File: config.mk
export PLATFORM = asap7
export DESIGN_NAME = vu_cmd_issue_flat
export DESIGN_NICKNAME = d
export VERILOG_FILES = /design/src/rtl/vu_cmd_issue_if.sv /design/src/rtl/vu_cmd_issue.sv /design/src/flat_wrapper.sv
export SDC_FILE = /design/constraint.sdc
export NUM_CORES = 1
export LEC_CHECK = 0
export ABC_AREA = 1
export BUFFER_PORTS_ARGS = -buffer_cell BUFx4_ASAP7_75t_R
export CAP_MARGIN = 10
export CORE_MARGIN = 1
export CORE_UTILIZATION = 51
export CORNER = WC
export CTS_CLUSTER_SIZE = 40
export DETAILED_ROUTE_END_ITERATION = 10
export PLACE_DENSITY = 0.9
export SYNTH_ARGS = -nofsm -noshare
export SYNTH_HDL_FRONTEND = slang
export SYNTH_SLANG_ARGS = --single-unit
File: constraint.sdc
# times in ps, capacitances in fF
create_clock -name clk -period 435 [get_ports clk]
set_input_delay 43.5 -clock clk [delete_from_list [all_inputs] [get_ports clk]]
set_output_delay 43.5 -clock clk [all_outputs]
set_load 0.5 [all_outputs]
File: src/rtl/vu_cmd_issue_if.sv
// Request and queue handshake bundle between the scalar coprocessor port,
// the command issuer and the vector unit's cmdq/immq/imm2q.
interface vu_cmd_issue_if #(
  parameter int unsigned OP_SZ  = 8,
  parameter int unsigned REG_SZ = 6,
  parameter int unsigned CMD_SZ = 20,
  parameter int unsigned IMM_SZ = 64
);
  logic              req_valid;
  logic              req_ready;
  logic [OP_SZ-1:0]  req_op;
  logic [REG_SZ-1:0] req_vd;
  logic [REG_SZ-1:0] req_vt;
  logic [IMM_SZ-1:0] req_imm;
  logic [IMM_SZ-1:0] req_imm2;

  logic              cmdq_valid;
  logic              cmdq_ready;
  logic [CMD_SZ-1:0] cmdq_bits;
  logic              immq_valid;
  logic              immq_ready;
  logic [IMM_SZ-1:0] immq_bits;
  logic              imm2q_valid;
  logic              imm2q_ready;
  logic [IMM_SZ-1:0] imm2q_bits;

  // master: the issuer (accepts requests, drives the queues)
  modport master (
    input  req_valid, req_op, req_vd, req_vt, req_imm, req_imm2,
    output req_ready,
    output cmdq_valid, cmdq_bits, immq_valid, immq_bits, imm2q_valid, imm2q_bits,
    input  cmdq_ready, immq_ready, imm2q_ready
  );

  // slave: the requester and the queue sinks
  modport slave (
    output req_valid, req_op, req_vd, req_vt, req_imm, req_imm2,
    input  req_ready,
    input  cmdq_valid, cmdq_bits, immq_valid, immq_bits, imm2q_valid, imm2q_bits,
    output cmdq_ready, immq_ready, imm2q_ready
  );
endinterface

File: src/rtl/vu_cmd_issue.sv
// Vector-unit command issuer: latches one request, pushes cmd/imm/imm2 words
// onto independent queues, and stalls new requests behind .cv fences.
module vu_cmd_issue #(
  parameter int unsigned OP_SZ  = 8,
  parameter int unsigned REG_SZ = 6,
  parameter int unsigned CMD_SZ = 20,
  parameter int unsigned IMM_SZ = 64
) (
  input  logic              clk,
  input  logic              reset_n,
  vu_cmd_issue_if.master    q,
  input  logic              fence_done,
  output logic              busy,
  output logic [15:0]       issue_count
);

  localparam logic [1:0] IDLE  = 2'd0;
  localparam logic [1:0] ISSUE = 2'd1;
  localparam logic [1:0] FENCE = 2'd2;

  logic [1:0]        state;
  logic              pend_cmd, pend_imm, pend_imm2;
  logic              fence_cv;
  logic [CMD_SZ-1:0] cmd_bits;
  logic [IMM_SZ-1:0] imm_bits, imm2_bits;
  logic [15:0]       count;

  logic need_imm, need_imm2, is_cv_fence;
  logic pend_cmd_nxt, pend_imm_nxt, pend_imm2_nxt;
  logic all_done;

  always_comb begin
    need_imm    = 1'b0;
    need_imm2   = 1'b0;
    is_cv_fence = 1'b0;
    case (q.req_op[7:6])
      2'b00: begin
        need_imm    = (q.req_op[5:4] != 2'b11);
        is_cv_fence = (q.req_op[5:4] == 2'b11) && q.req_op[1];
      end
      2'b01:   need_imm = q.req_op[0];
      2'b10:   need_imm = 1'b1;
      default: begin
        need_imm  = 1'b1;
        need_imm2 = 1'b1;
      end
    endcase
  end

  // Valids are the pend flops themselves, so a fire is pend & ready.
  always_comb begin
    pend_cmd_nxt  = pend_cmd  & ~q.cmdq_ready;
    pend_imm_nxt  = pend_imm  & ~q.immq_ready;
    pend_imm2_nxt = pend_imm2 & ~q.imm2q_ready;
    all_done      = ~(pend_cmd_nxt | pend_imm_nxt | pend_imm2_nxt);
  end

  always_ff @(posedge clk or negedge reset_n) begin
    if (!reset_n) begin
      state     <= IDLE;
      pend_cmd  <= 1'b0;
      pend_imm  <= 1'b0;
      pend_imm2 <= 1'b0;
      fence_cv  <= 1'b0;
      cmd_bits  <= '0;
      imm_bits  <= '0;
      imm2_bits <= '0;
      count     <= '0;
    end else begin
      case (state)
        IDLE: begin
          if (q.req_valid) begin
            cmd_bits  <= {q.req_op, q.req_vd, q.req_vt};
            imm_bits  <= q.req_imm;
            imm2_bits <= q.req_imm2;
            pend_cmd  <= 1'b1;
            pend_imm  <= need_imm;
            pend_imm2 <= need_imm2;
            fence_cv  <= is_cv_fence;
            state     <= ISSUE;
          end
        end
        ISSUE: begin
          pend_cmd  <= pend_cmd_nxt;
          pend_imm  <= pend_imm_nxt;
          pend_imm2 <= pend_imm2_nxt;
          if (all_done) begin
            count <= count + 16'd1;
            state <= fence_cv ? FENCE : IDLE;
          end
        end
        FENCE: begin
          if (fence_done) state <= IDLE;
        end
        default: state <= IDLE;
      endcase
    end
  end

  assign q.req_ready   = (state == IDLE);
  assign q.cmdq_valid  = pend_cmd;
  assign q.immq_valid  = pend_imm;
  assign q.imm2q_valid = pend_imm2;
  assign q.cmdq_bits   = cmd_bits;
  assign q.immq_bits   = imm_bits;
  assign q.imm2q_bits  = imm2_bits;
  assign busy          = (state != IDLE);
  assign issue_count   = count;

endmodule

File: src/flat_wrapper.sv
// flat-port wrapper written by rule: the top's interface ports become plain ports
module vu_cmd_issue_flat 
#(
  parameter int unsigned OP_SZ  = 8,
  parameter int unsigned REG_SZ = 6,
  parameter int unsigned CMD_SZ = 20,
  parameter int unsigned IMM_SZ = 64
)
  (clk, reset_n, fence_done, busy, issue_count, q_req_valid, q_req_op, q_req_vd, q_req_vt, q_req_imm, q_req_imm2, q_req_ready, q_cmdq_valid, q_cmdq_bits, q_immq_valid, q_immq_bits, q_imm2q_valid, q_imm2q_bits, q_cmdq_ready, q_immq_ready, q_imm2q_ready);
  vu_cmd_issue_if #(.OP_SZ(OP_SZ), .REG_SZ(REG_SZ), .CMD_SZ(CMD_SZ), .IMM_SZ(IMM_SZ)) q_i ();
  input  logic clk;
  input  logic reset_n;
  input  logic fence_done;
  output logic busy;
  output logic [15:0] issue_count;
  input wire logic [$bits(q_i.req_valid)-1:0] q_req_valid;
  input wire logic [$bits(q_i.req_op)-1:0] q_req_op;
  input wire logic [$bits(q_i.req_vd)-1:0] q_req_vd;
  input wire logic [$bits(q_i.req_vt)-1:0] q_req_vt;
  input wire logic [$bits(q_i.req_imm)-1:0] q_req_imm;
  input wire logic [$bits(q_i.req_imm2)-1:0] q_req_imm2;
  output wire logic [$bits(q_i.req_ready)-1:0] q_req_ready;
  output wire logic [$bits(q_i.cmdq_valid)-1:0] q_cmdq_valid;
  output wire logic [$bits(q_i.cmdq_bits)-1:0] q_cmdq_bits;
  output wire logic [$bits(q_i.immq_valid)-1:0] q_immq_valid;
  output wire logic [$bits(q_i.immq_bits)-1:0] q_immq_bits;
  output wire logic [$bits(q_i.imm2q_valid)-1:0] q_imm2q_valid;
  output wire logic [$bits(q_i.imm2q_bits)-1:0] q_imm2q_bits;
  input wire logic [$bits(q_i.cmdq_ready)-1:0] q_cmdq_ready;
  input wire logic [$bits(q_i.immq_ready)-1:0] q_immq_ready;
  input wire logic [$bits(q_i.imm2q_ready)-1:0] q_imm2q_ready;
  assign q_i.req_valid = q_req_valid;
  assign q_i.req_op = q_req_op;
  assign q_i.req_vd = q_req_vd;
  assign q_i.req_vt = q_req_vt;
  assign q_i.req_imm = q_req_imm;
  assign q_i.req_imm2 = q_req_imm2;
  assign q_req_ready = q_i.req_ready;
  assign q_cmdq_valid = q_i.cmdq_valid;
  assign q_cmdq_bits = q_i.cmdq_bits;
  assign q_immq_valid = q_i.immq_valid;
  assign q_immq_bits = q_i.immq_bits;
  assign q_imm2q_valid = q_i.imm2q_valid;
  assign q_imm2q_bits = q_i.imm2q_bits;
  assign q_i.cmdq_ready = q_cmdq_ready;
  assign q_i.immq_ready = q_immq_ready;
  assign q_i.imm2q_ready = q_imm2q_ready;
  vu_cmd_issue #(.OP_SZ(OP_SZ), .REG_SZ(REG_SZ), .CMD_SZ(CMD_SZ), .IMM_SZ(IMM_SZ)) u_core (.clk(clk), .reset_n(reset_n), .q(q_i), .fence_done(fence_done), .busy(busy), .issue_count(issue_count));
endmodule
Word level (Yosys, flattened, before mapping)

Index checks and enable logic that the tools add are counted.

Register bits after elaboration: 170
Latch bits: 0
Memory bits (writable): 0
ROM bits: 0
Input bits: 155
Logic and storage cells: 52
Memories: 0

$add $sub $neg: 1
Multiply operators: 0
Divide/modulo/power cells: 0
Magnitude comparators: 0
Equal/unequal tests: 9
Shift operators: 0
Muxes and demuxes: 14
Bitwise gates (word level): 9
Reduce and logical (&&, ||, !) cells: 10

Operator list:

| kind                                                 | count |
|---|---|
| adder 16 x 1 -> 16 bit (second input constant)       | 1 |
| 2-to-1 mux 2 bit                                     | 4 |
| inequality test 2 bit (second input constant)        | 4 |
| one-hot mux 1 bit (2 select lines)                   | 4 |
| equality test 2 bit (second input constant)          | 3 |
| one-hot mux 2 bit (3 select lines)                   | 1 |
| AND reduction 2 bit                                  | 3 |
| 2-to-1 mux 1 bit                                     | 5 |
| equality test 2 x 1 -> 1 bit (second input constant) | 2 |
| zero test 2 bit                                      | 2 |
| inverter 1 bit                                       | 4 |
| nonzero test 2 bit                                   | 2 |
| bitwise AND 1 bit                                    | 3 |
| AND reduction 3 bit                                  | 1 |
| OR reduction 3 bit                                   | 1 |
| bitwise OR 1 bit                                     | 2 |
| logical AND 1 bit                                    | 1 |

Longest topological paths before layout

Gate-level depths: netlist of the first run.

Depth in word-level cells: 6
Depth in mapped cells: 8

Least setup slack after synthesis of the first run

Ideal clock, no wire load.

Path kind: register -> register
Start: reg u_core.state[1]
End: reg u_core.count[10] (netlist: u_core.issue_count[10])
Data arrival time: 312.0 ps
Data required time: 396.5 ps
Slack: 84.6 ps
Stages on the path, launching flop included: 8
Buffers on the path: 1
Cell sequence: DFFASRHQNx1 INVx3 NOR2x1 NAND2x2 NOR2x2 BUFx12f NAND3x1 XOR2x1

Cells in the longest elaborated chain, start to end: 2

RTL lines:

| what                          | RTL line           | text |
|---|---|---|
| from (decl)                   | vu_cmd_issue.sv:21 | `logic [1:0] state;` |
| from (signal assigned)        | vu_cmd_issue.sv:89 | `state <= fence_cv ? FENCE : IDLE;` |
| equality test 2 x 1 -> 1 bit  | vu_cmd_issue.sv:70 | `case (state)` |
| AND reduction 2 bit (no line) | -                  |  |
| to (signal assigned)          | vu_cmd_issue.sv:88 | `count <= count + 16'd1;` |
| to (decl)                     | vu_cmd_issue.sv:26 | `logic [15:0] count;` |

No other way between the ends.
A chain may end at the register's enable or synchronous reset.

Final worst setup path of the first run

Start: reg u_core.state[1]
End: out busy

Cells in the longest elaborated chain, start to end: 1

RTL lines:

| what               | RTL line            | text |
|---|---|---|
| nonzero test 2 bit | vu_cmd_issue.sv:107 | `assign busy = (state != IDLE);` |
| to (decl)          | flat_wrapper.sv:14  | `output logic busy;` |

No other way between the ends.

==> flow_metrics.py, run 1 <==
metrics = {
    "placed_design": {
        "placed_cells_incl_taps": 1355,
        "gp_congestion": 0.557,
        "place_area_um2": 155,
        "portBuffers": 323,
        "dp_hpwl_um": 2090,
        "dp_worst_setup_slack_ps": 28.3,
    },
    "sta": {
        "period_needed_ps": 431,
        "setup_viol": 0,
        "fin_crit_sh_pct": 99.2,
        "setup_ws_ps": 3.63,
        "max_freq_ghz": 2.32,
        "drv_slew": 0,
        "worstMarginPinSlew_ps": 214,
        "setup-tns-final_ps": 0,
        "rsz0062_at_grt": "yes",
        "skew_ps": 8.80,
        "finalHoldViolCount": 0,
        "slew_headroom_pct": 33.1,
    },
    "cells_and_area": {
        "drive_gt1_share_pct": 44.5,
        "final_common_cell": "BUFx4",
        "nNetsFinal": 1615,
        "antennaDiodeCount": 0,
        "layout_common_cells": "BUFx4, BUFx2, INVx1, DFFASRHQNx1, TIEHIx1",
        "fin_area_um2": 176,
        "area_growth_pct": 52.9,
        "fin_cells": 1583,
        "final_util_pct": 79.1,
    },
    "run": {
        "drv_cap": 0,
    },
    "floorplanning": {
        "fp-row-count": 55,
        "ioPinCount": 324,
        "die_h_um": 17.0,
        "initial_core_util_pct": 51.7,
        "core_region_area_um2": 222,
        "dieArea_um2": 289,
        "die-width_um": 17.0,
    },
    "worst_setup_path": {
        "worstPathRequired_ps": 392,
        "crit_type": "flop to output pin",
        "r2r_start": "u_core.state[0]",
        "setup.worst_path.start_class": "flop",
        "reg2reg_slack_ps": 21,
        "reg2reg_depth": 5,
        "r2r-end": "u_core.q.cmdq_bits[10]",
        "cp-end-kind": "output pin",
        "crit_arrival_ps": 388,
        "crit_fanout": 38,
    },
    "logic_synthesis": {
        "synth_area_um2": 115,
        "netlist_instances": 790,
        "ys_warn_count": 1,
        "ys_seq_area_share_pct": 56.1,
        "async_flop_share_pct": 100,
        "synth-main-ff-cell": "DFFASRHQNx1",
        "yosysUniqueCellTypes": 30,
        "avgSynthCellArea_um2": 0.145,
        "synth_seq_cells": 170,
    },
    "pwr": {
        "p_leak_uw": 1.85,
        "cellPowerDensity_nw_per_um2": 11200,
        "irDropWorstVdd_v": 0.00477,
    },
    "global_route": {
        "grt_pass1_wl_um": 5220,
        "grt_overflow": 0,
        "grt_start_max_net_pins": 80,
        "grt_pass1_vias": 9725,
        "grtUsageTotal_pct": 14.4,
    },
    "clock_network": {
        "cts_buffers": 17,
        "cts_tree": "done",
        "cts.path.max_buffers": 2,
        "path_clk_slew_ps": 29,
        "insertion_delay_ps": 125,
        "clock_sinks": 170,
        "cts_root_buf": "BUFx4",
        "htreeDepth": 4,
    },
    "route": {
        "drcViolationCount": 0,
        "dr_total_vias": 10306,
        "viasPerCell": 6.51,
        "drtIter0Drc": 288,
        "drt_wl_total_um": 3510,
        "wire_per_inst_um": 2.22,
        "ant_nets": 0,
        "first_pass_iters": 4,
    },
    "min_path": {
        "worstHoldStart": "q_req_imm2[44]",
        "holdPathStages": 4,
        "hp-class": "input pin to flop",
        "whs_endpoint": "u_core.q.imm2q_bits[44]",
    },
    "status": {
        "status": "finished clean",
    },
}
-- metal layers --
metal,vias to the layer above,routed length [um],GRT usage [%]
M7,-,0,0
M6,0,0,0
M5,4,150,3.56
M4,193,606,7.07
M3,1140,1750,29.8
M2,5335,1000,30.3
M1,3634,-,-
-- timing repair --
| action | in CTS | in global routing |
|---|---|---|
| setup endpoints to repair | 2 | 2 |
| gates cloned | 0 | 0 |
| endpoints found under the hold margin | 227 | 13 |
| setup buffers | 1 | 0 |
| hold buffers | 182 | 13 |
-- critical path: stages, from the launching register on --
cell and delay (ps):
DFFASRHQNx1 97, AND2x6 50, BUFx10 44, INVx1 22, BUFx4 37
-- logic make-up after synthesis --
kind of cell	after synthesis	synth area share [%]
xor gates and xnor gates	12	1.76
AOI/OAI and AO/OA	164	13.8
buffers and inverters	232	11.1
other	1	0.0381
DFF	170	56.1
and+or+nand+nor	211	17.2
-- power breakdown --
group / switching [uW] / internal [uW] / leakage (uW)
sequential: 71.4 / 623 / 0.402
combinational: 416 / 547 / 1.36
clock: 152 / 153 / 0.0979
total: 639 / 1320 / 1.85
-- area by class of cell --
class | count | area [um^2]
Tie cell | 170 | 7.44
Sequential cell | 170 | 64.4
Clock buffer | 20 | 3.72
Clock inverter | 12 | 2.13
Inverter | 183 | 8.06
Multi-Input combinational cell | 387 | 37.7
Timing Repair Buffer | 531 | 49.0
Tap cell | 110 | 3.21
Fill cell | 839 | 46.4
-- through the flow --
stage | hold WS (ps) | power, uW
5_1_grt | -0.361 | 2020
2_1_floorplan | 15.3 | 1210
6_report | 5.04 | 1960
3_5_place_dp | 72.3 | 1600
3_3_place_gp | 72.1 | 1590
4_1_cts | 0.397 | 1930
-- cells in the mapped netlist, types with 7 or more instances --
library cell	count	area [um^2]
INVx1	180	7.87
DFFASRHQNx1	170	64.4
AND3x1	149	13.0
AO21x1	83	7.26
AO21x2	68	6.94
NOR2x1	26	2.27
BUFx2	25	1.82
NAND2x1	15	1.31
BUFx4f	11	1.28
BUFx3	8	0.700
NAND3x1	8	1.28
XOR2x1	7	1.22
-- sequential cells by signal, indices dropped and copies added (netlist names) --
signal                flops
u_core.q.imm2q_valid      1
u_core.q.cmdq_valid       1
u_core.q.immq_bits       64
u_core.state              2
u_core.issue_count       16
u_core.q.cmdq_bits       20
u_core.q.imm2q_bits      64
u_core.fence_cv           1
u_core.q.immq_valid       1
-- worst max path at each step --
stage / startpoint / to / slack (ps) / cells past startpoint
2_1_floorplan: u_core.state[1] / u_core.issue_count[10] / 85 / 7
3_3_place_gp: u_core.state[1] / u_core.q.imm2q_bits[42] / 31 / 4
3_5_place_dp: u_core.state[1] / u_core.q.imm2q_bits[34] / 28 / 4
4_1_cts: u_core.state[1] / q_req_ready / 3 / 3
5_1_grt: u_core.state[1] / busy / -8 / 4
6_report: u_core.state[1] / busy / 4 / 4
Note: power is estimated with default switching activity, not from simulation.
==> run 2: changes to the inputs <==
--- a/config.mk
+++ b/config.mk
@@ -5,7 +5,6 @@
 export SDC_FILE = /design/constraint.sdc
 export NUM_CORES = 1
 export LEC_CHECK = 0
-export ABC_AREA = 1
 export BUFFER_PORTS_ARGS = -buffer_cell BUFx4_ASAP7_75t_R
 export CAP_MARGIN = 10
 export CORE_MARGIN = 1
==> flow_metrics.py, run 2 <==
metrics = {
    "clock_network": {
        "postCtsHoldBufs": 160,
        "cts.path.max_buffers": 2,
        "path_clk_slew_ps": 27,
        "cts_tree": "done",
        "insertion_delay_ps": 124,
        "clock_sinks": 170,
        "cts_buffers": 17,
        "cts_root_buf": "BUFx4",
        "htreeDepth": 4,
        "postCtsSetupBuffers": 0,
    },
    "logic_synthesis": {
        "ys_warn_count": 1,
        "synth_area_um2": 108,
        "ys_seq_area_share_pct": 59.6,
        "yosys.area.top_type": "DFFASRHQNx1",
        "yosysMostFrequentCell": "INVx1",
        "netlist.area_leader.share_pct": 59.6,
        "netlist_instances": 738,
        "async_flop_share_pct": 100,
        "synth_area_leaders": "DFFASRHQNx1, AND2x2, AO21x1, INVx1, BUFx2",
        "avgSynthCellArea_um2": 0.147,
        "synth_common_cells": "INVx1, DFFASRHQNx1, AND2x2, AO21x1, BUFx2",
        "synth_seq_cells": 170,
        "synth-main-ff-cell": "DFFASRHQNx1",
        "yosysUniqueCellTypes": 27,
    },
    "floorplanning": {
        "dieArea_um2": 274,
        "die_h_um": 16.6,
        "core_region_area_um2": 208,
        "ioPinCount": 324,
        "fp-row-count": 53,
        "die-width_um": 16.6,
        "initial_core_util_pct": 52.0,
    },
    "sta": {
        "slew_headroom_pct": 34.4,
        "worstMarginPinSlew_ps": 210,
        "rsz0062_at_grt": "no",
        "finalHoldViolCount": 0,
        "fin_crit_sh_pct": 96.7,
        "setup-tns-final_ps": 0,
        "period_needed_ps": 421,
        "drv_slew": 0,
        "fin_hold_ws_ps": 7.80,
        "max_freq_ghz": 2.38,
        "setup_viol": 0,
        "skew_ps": 9.03,
    },
    "cells_and_area": {
        "final_common_cell": "BUFx4",
        "area_growth_pct": 57.2,
        "drive_gt1_share_pct": 50.4,
        "layout_common_cells": "BUFx4, BUFx2, INVx1, DFFASRHQNx1, TIEHIx1",
        "antennaDiodeCount": 0,
        "final_util_pct": 81.8,
        "nNetsFinal": 1560,
    },
    "pwr": {
        "cellPowerDensity_nw_per_um2": 11000,
        "clock_power_share_pct": 16.9,
        "seqPwrFrac_pct": 36.3,
        "p_int_uw": 1300,
        "swShare_pct": 30.5,
        "pwr-share-comb_pct": 46.8,
        "switching_power_uw": 572,
        "p_leak_uw": 1.88,
        "irDropWorstVdd_v": 0.00442,
    },
    "worst_setup_path": {
        "reg2reg_slack_ps": 14,
        "r2r-end": "u_core.issue_count[10]",
        "reg2reg_depth": 4,
        "crit_fanout": 9,
        "cp-end-kind": "flop",
        "setup.worst_path.start_class": "flop",
        "crit_type": "flop to flop",
        "crit_arrival_ps": 508,
        "r2r_start": "u_core.issue_count[2]",
        "worstPathRequired_ps": 523,
    },
    "route": {
        "drtIter0Drc": 180,
        "drcViolationCount": 0,
        "wire_per_inst_um": 2.17,
        "first_pass_iters": 4,
        "drt_wl_total_um": 3300,
        "dr_total_vias": 9706,
        "ant_nets": 0,
        "viasPerCell": 6.37,
    },
    "global_route": {
        "grt_start_max_net_pins": 76,
        "grt_overflow": 0,
        "grtUsageTotal_pct": 14.6,
        "grt_pass1_vias": 9248,
        "grt_pass1_wl_um": 5140,
    },
    "status": {
        "status": "finished clean",
    },
    "placed_design": {
        "portBuffers": 323,
        "gp_congestion": 0.573,
        "dp_hpwl_um": 2100,
    },
    "min_path": {
        "holdPathStages": 4,
        "hp-class": "input pin to flop",
        "whs_endpoint": "u_core.q.cmdq_valid",
        "worstHoldStart": "q_cmdq_ready",
    },
    "run": {
        "drv_cap": 0,
    },
}
run 2: worst max-delay path: stages, from the launching register on:
cell         delay (ps)
DFFASRHQNx1         103
OR4x2                77
OR4x1                95
OR5x1                89
XNOR2x1              20
run 2: through the flow:
step	power (uW)	std cells	setup WS [ps]	cell area [um^2]
CTS	1850	1523	15.4	170
floorplan	1090	907	9.79	116
global route	1930	1524	4.25	170
global placement	1490	1331	25.3	152
detailed placement	1510	1331	20.5	152
finish	1870	1524	14.2	170
run 2: routing by layer:
| metal | GRT usage, % | vias to the layer above | share of wire (%) | wire length (um) |
|---|---|---|---|---|
| M7 | 0 | - | 0 | 0 |
| M6 | 0 | 0 | 0 | 0 |
| M5 | 4.18 | 0 | 4.5 | 147 |
| M4 | 6.63 | 185 | 17 | 557 |
| M3 | 30.8 | 1103 | 51 | 1680 |
| M2 | 30.3 | 5026 | 28 | 918 |
| M1 | - | 3392 | - | - |
run 2: cells by family after synthesis:
group / share of synthesized area (%)
buffers and inverters: 9.42
and+or+nand+nor: 15.6
AOI/OAI and AO/OA: 13.4
DFF: 59.6
xor gates and xnor gates: 2.00
other: 0.0404
run 2: power by group through the flow:
stage | Sequential, uW | Combinational (uW) | Clock [uW]
floorplan | 676 | 411 | 0
global placement | 676 | 818 | 0
detailed placement | 682 | 829 | 0
CTS | 674 | 857 | 317
global route | 687 | 913 | 329
finish | 679 | 877 | 316
run 2: cell type report:
cell class                      instances  area, um^2
Tie cell                              170        7.44
Fill cell                             710        37.9
Clock inverter                         11        2.04
Clock buffer                           21        4.13
Timing Repair Buffer                  513        47.9
Inverter                              171        7.48
Tap cell                              106        3.09
Sequential cell                       170        64.4
Multi-Input combinational cell        362        33.5
run 2: worst max path at each step:
stage,startpoint,endpoint,slack (ps),cells past startpoint
global route,u_core.issue_count[2],u_core.issue_count[10],4,4
CTS,u_core.issue_count[2],u_core.issue_count[10],15,4
floorplan,u_core.issue_count[1],u_core.issue_count[12],10,5
detailed placement,u_core.issue_count[2],u_core.issue_count[10],20,4
finish,u_core.issue_count[2],u_core.issue_count[10],14,4
global placement,u_core.issue_count[2],u_core.issue_count[10],25,4
==> run 3: changes to the inputs <==
--- a/config.mk
+++ b/config.mk
@@ -12,7 +12,7 @@
 export CORNER = WC
 export CTS_CLUSTER_SIZE = 40
 export DETAILED_ROUTE_END_ITERATION = 10
-export PLACE_DENSITY = 0.9
+export PLACE_DENSITY = 0.82
 export SYNTH_ARGS = -nofsm -noshare
 export SYNTH_HDL_FRONTEND = slang
 export SYNTH_SLANG_ARGS = --single-unit
==> flow_metrics.py, run 3 (synthesis gave the netlist of run 2 again) <==
metrics = {
    "sta": {
        "period_needed_ps": 421,
        "fin_crit_sh_pct": 96.9,
        "worstMarginPinSlew_ps": 217,
        "setup-tns-final_ps": 0,
        "drv_slew": 0,
        "setup_viol": 0,
        "slew_headroom_pct": 32.3,
        "max_freq_ghz": 2.37,
        "finalHoldViolCount": 0,
        "fin_hold_ws_ps": 6.39,
        "rsz0062_at_grt": "no",
        "skew_ps": 7.65,
    },
    "clock_network": {
        "postCtsHoldBufs": 161,
        "insertion_delay_ps": 121,
        "htreeDepth": 4,
        "postCtsSetupBuffers": 0,
        "path_clk_slew_ps": 23,
        "cts_tree": "done",
        "cts.path.max_buffers": 2,
        "cts_root_buf": "BUFx4",
        "cts_buffers": 17,
        "clock_sinks": 170,
    },
    "cells_and_area": {
        "final_util_pct": 81.0,
        "final_common_cell": "BUFx4",
        "antennaDiodeCount": 0,
        "fin_area_um2": 168,
        "multi_input_area_um2": 33.5,
        "layout_common_cells": "BUFx4, INVx1, BUFx2, DFFASRHQNx1, TIEHIx1",
        "drive_gt1_share_pct": 50.2,
        "area_growth_pct": 55.7,
        "ff_latch_area_um2": 64.4,
        "nNetsFinal": 1556,
        "nFillCells": 852,
    },
    "route": {
        "wire_per_inst_um": 1.99,
        "dr_total_vias": 9404,
        "drcViolationCount": 0,
        "ant_nets": 0,
        "viasPerCell": 6.19,
        "drtIter0Drc": 207,
        "drt_wl_total_um": 3020,
        "first_pass_iters": 4,
    },
    "floorplanning": {
        "dieArea_um2": 274,
        "die-width_um": 16.6,
        "ioPinCount": 324,
        "initial_core_util_pct": 52.0,
        "fp-row-count": 53,
        "core_region_area_um2": 208,
        "die_h_um": 16.6,
    },
    "pwr": {
        "cellPowerDensity_nw_per_um2": 10900,
        "p_leak_uw": 1.87,
        "irDropWorstVdd_v": 0.00383,
    },
    "status": {
        "status": "finished clean",
    },
    "worst_setup_path": {
        "setup.worst_path.start_class": "flop",
        "cp-end-kind": "flop",
        "crit_fanout": 9,
        "crit_arrival_ps": 509,
        "crit_type": "flop to flop",
        "worstPathRequired_ps": 522,
    },
    "global_route": {
        "grt_start_max_net_pins": 81,
        "grt_pass1_wl_um": 4680,
        "grt_overflow": 0,
        "grtUsageTotal_pct": 13.3,
        "grt_pass1_vias": 8808,
    },
    "placed_design": {
        "gp_congestion": 0.567,
        "place_area_um2": 152,
        "dp_hpwl_um": 2080,
        "portBuffers": 323,
    },
    "run": {
        "drv_cap": 0,
    },
    "min_path": {
        "hp-class": "input pin to flop",
    },
}
run 3: cell count changes in the layout (fill, tap and decap cells not counted):
cell | previous run | this run
BUFx2 | 173 | 171
INVx4 | 2 | 1
INVx6 | 3 | 0
INVx5 | 2 | 4
BUFx8 | 3 | 2
CKINVDCx6p67 | 1 | 0
INVx3 | 0 | 4
CKINVDCx5p33 | 3 | 0
BUFx3 | 3 | 2
run 3: critical path, stage by stage, from the launching register on:
cell and delay [ps]:
DFFASRHQNx1 100, OR4x2 77, OR4x1 98, OR5x1 91, XNOR2x1 21
run 3: area by class of cell:
class / count / area share (%)
clock buffer: 21 / 2.39
clock inverter: 9 / 0.468
inverter: 171 / 4.44
multi-input combinational: 362 / 19.9
sequential: 170 / 38.3
tap: 106 / 1.84
tie: 170 / 4.42
timing repair buffer: 509 / 28.3
run 3: final timing paths:
path / from / endpoint / slack [ps] / cells past startpoint
min in group asynchronous: reset_n / u_core.q.imm2q_bits[0] / 20 / 5
hold reg to reg: u_core.fence_cv / u_core.state[1] / 100 / 2
setup reg to reg: u_core.issue_count[2] / u_core.issue_count[10] / 14 / 4
max in group asynchronous: reset_n / u_core.q.cmdq_bits[16] / 310 / 5
setup / recovery: u_core.issue_count[2] / u_core.issue_count[10] / 14 / 4
hold / removal: fence_done / u_core.state[1] / 6 / 5
run 3: metrics by stage:
| step | worst slack [ps] | std cells | total power (uW) |
|---|---|---|---|
| 2_1_floorplan | 9.79 | 907 | 1090 |
| 6_report | 13.5 | 1518 | 1830 |
| 5_1_grt | 5.62 | 1518 | 1890 |
| 4_1_cts | 15.2 | 1518 | 1820 |
| 3_5_place_dp | 16.6 | 1327 | 1510 |
| 3_3_place_gp | 23.1 | 1327 | 1500 |
run 3: layer usage:
metal / up-vias / wire length [um] / part of all wire [%] / GRT usage (%)
M1: 3382 / - / - / -
M2: 4917 / 926 / 31 / 29.4
M3: 923 / 1450 / 48 / 26.3
M4: 182 / 481 / 16 / 5.25
M5: 0 / 160 / 5.3 / 4.65
M6: 0 / 0 / 0 / 0
M7: - / 0 / 0 / 0
run 3: report_power, final:
group / leakage, uW / switching, uW / internal (uW)
combinational: 1.38 / 346 / 516
sequential: 0.393 / 58.4 / 615
clock: 0.0950 / 134 / 157
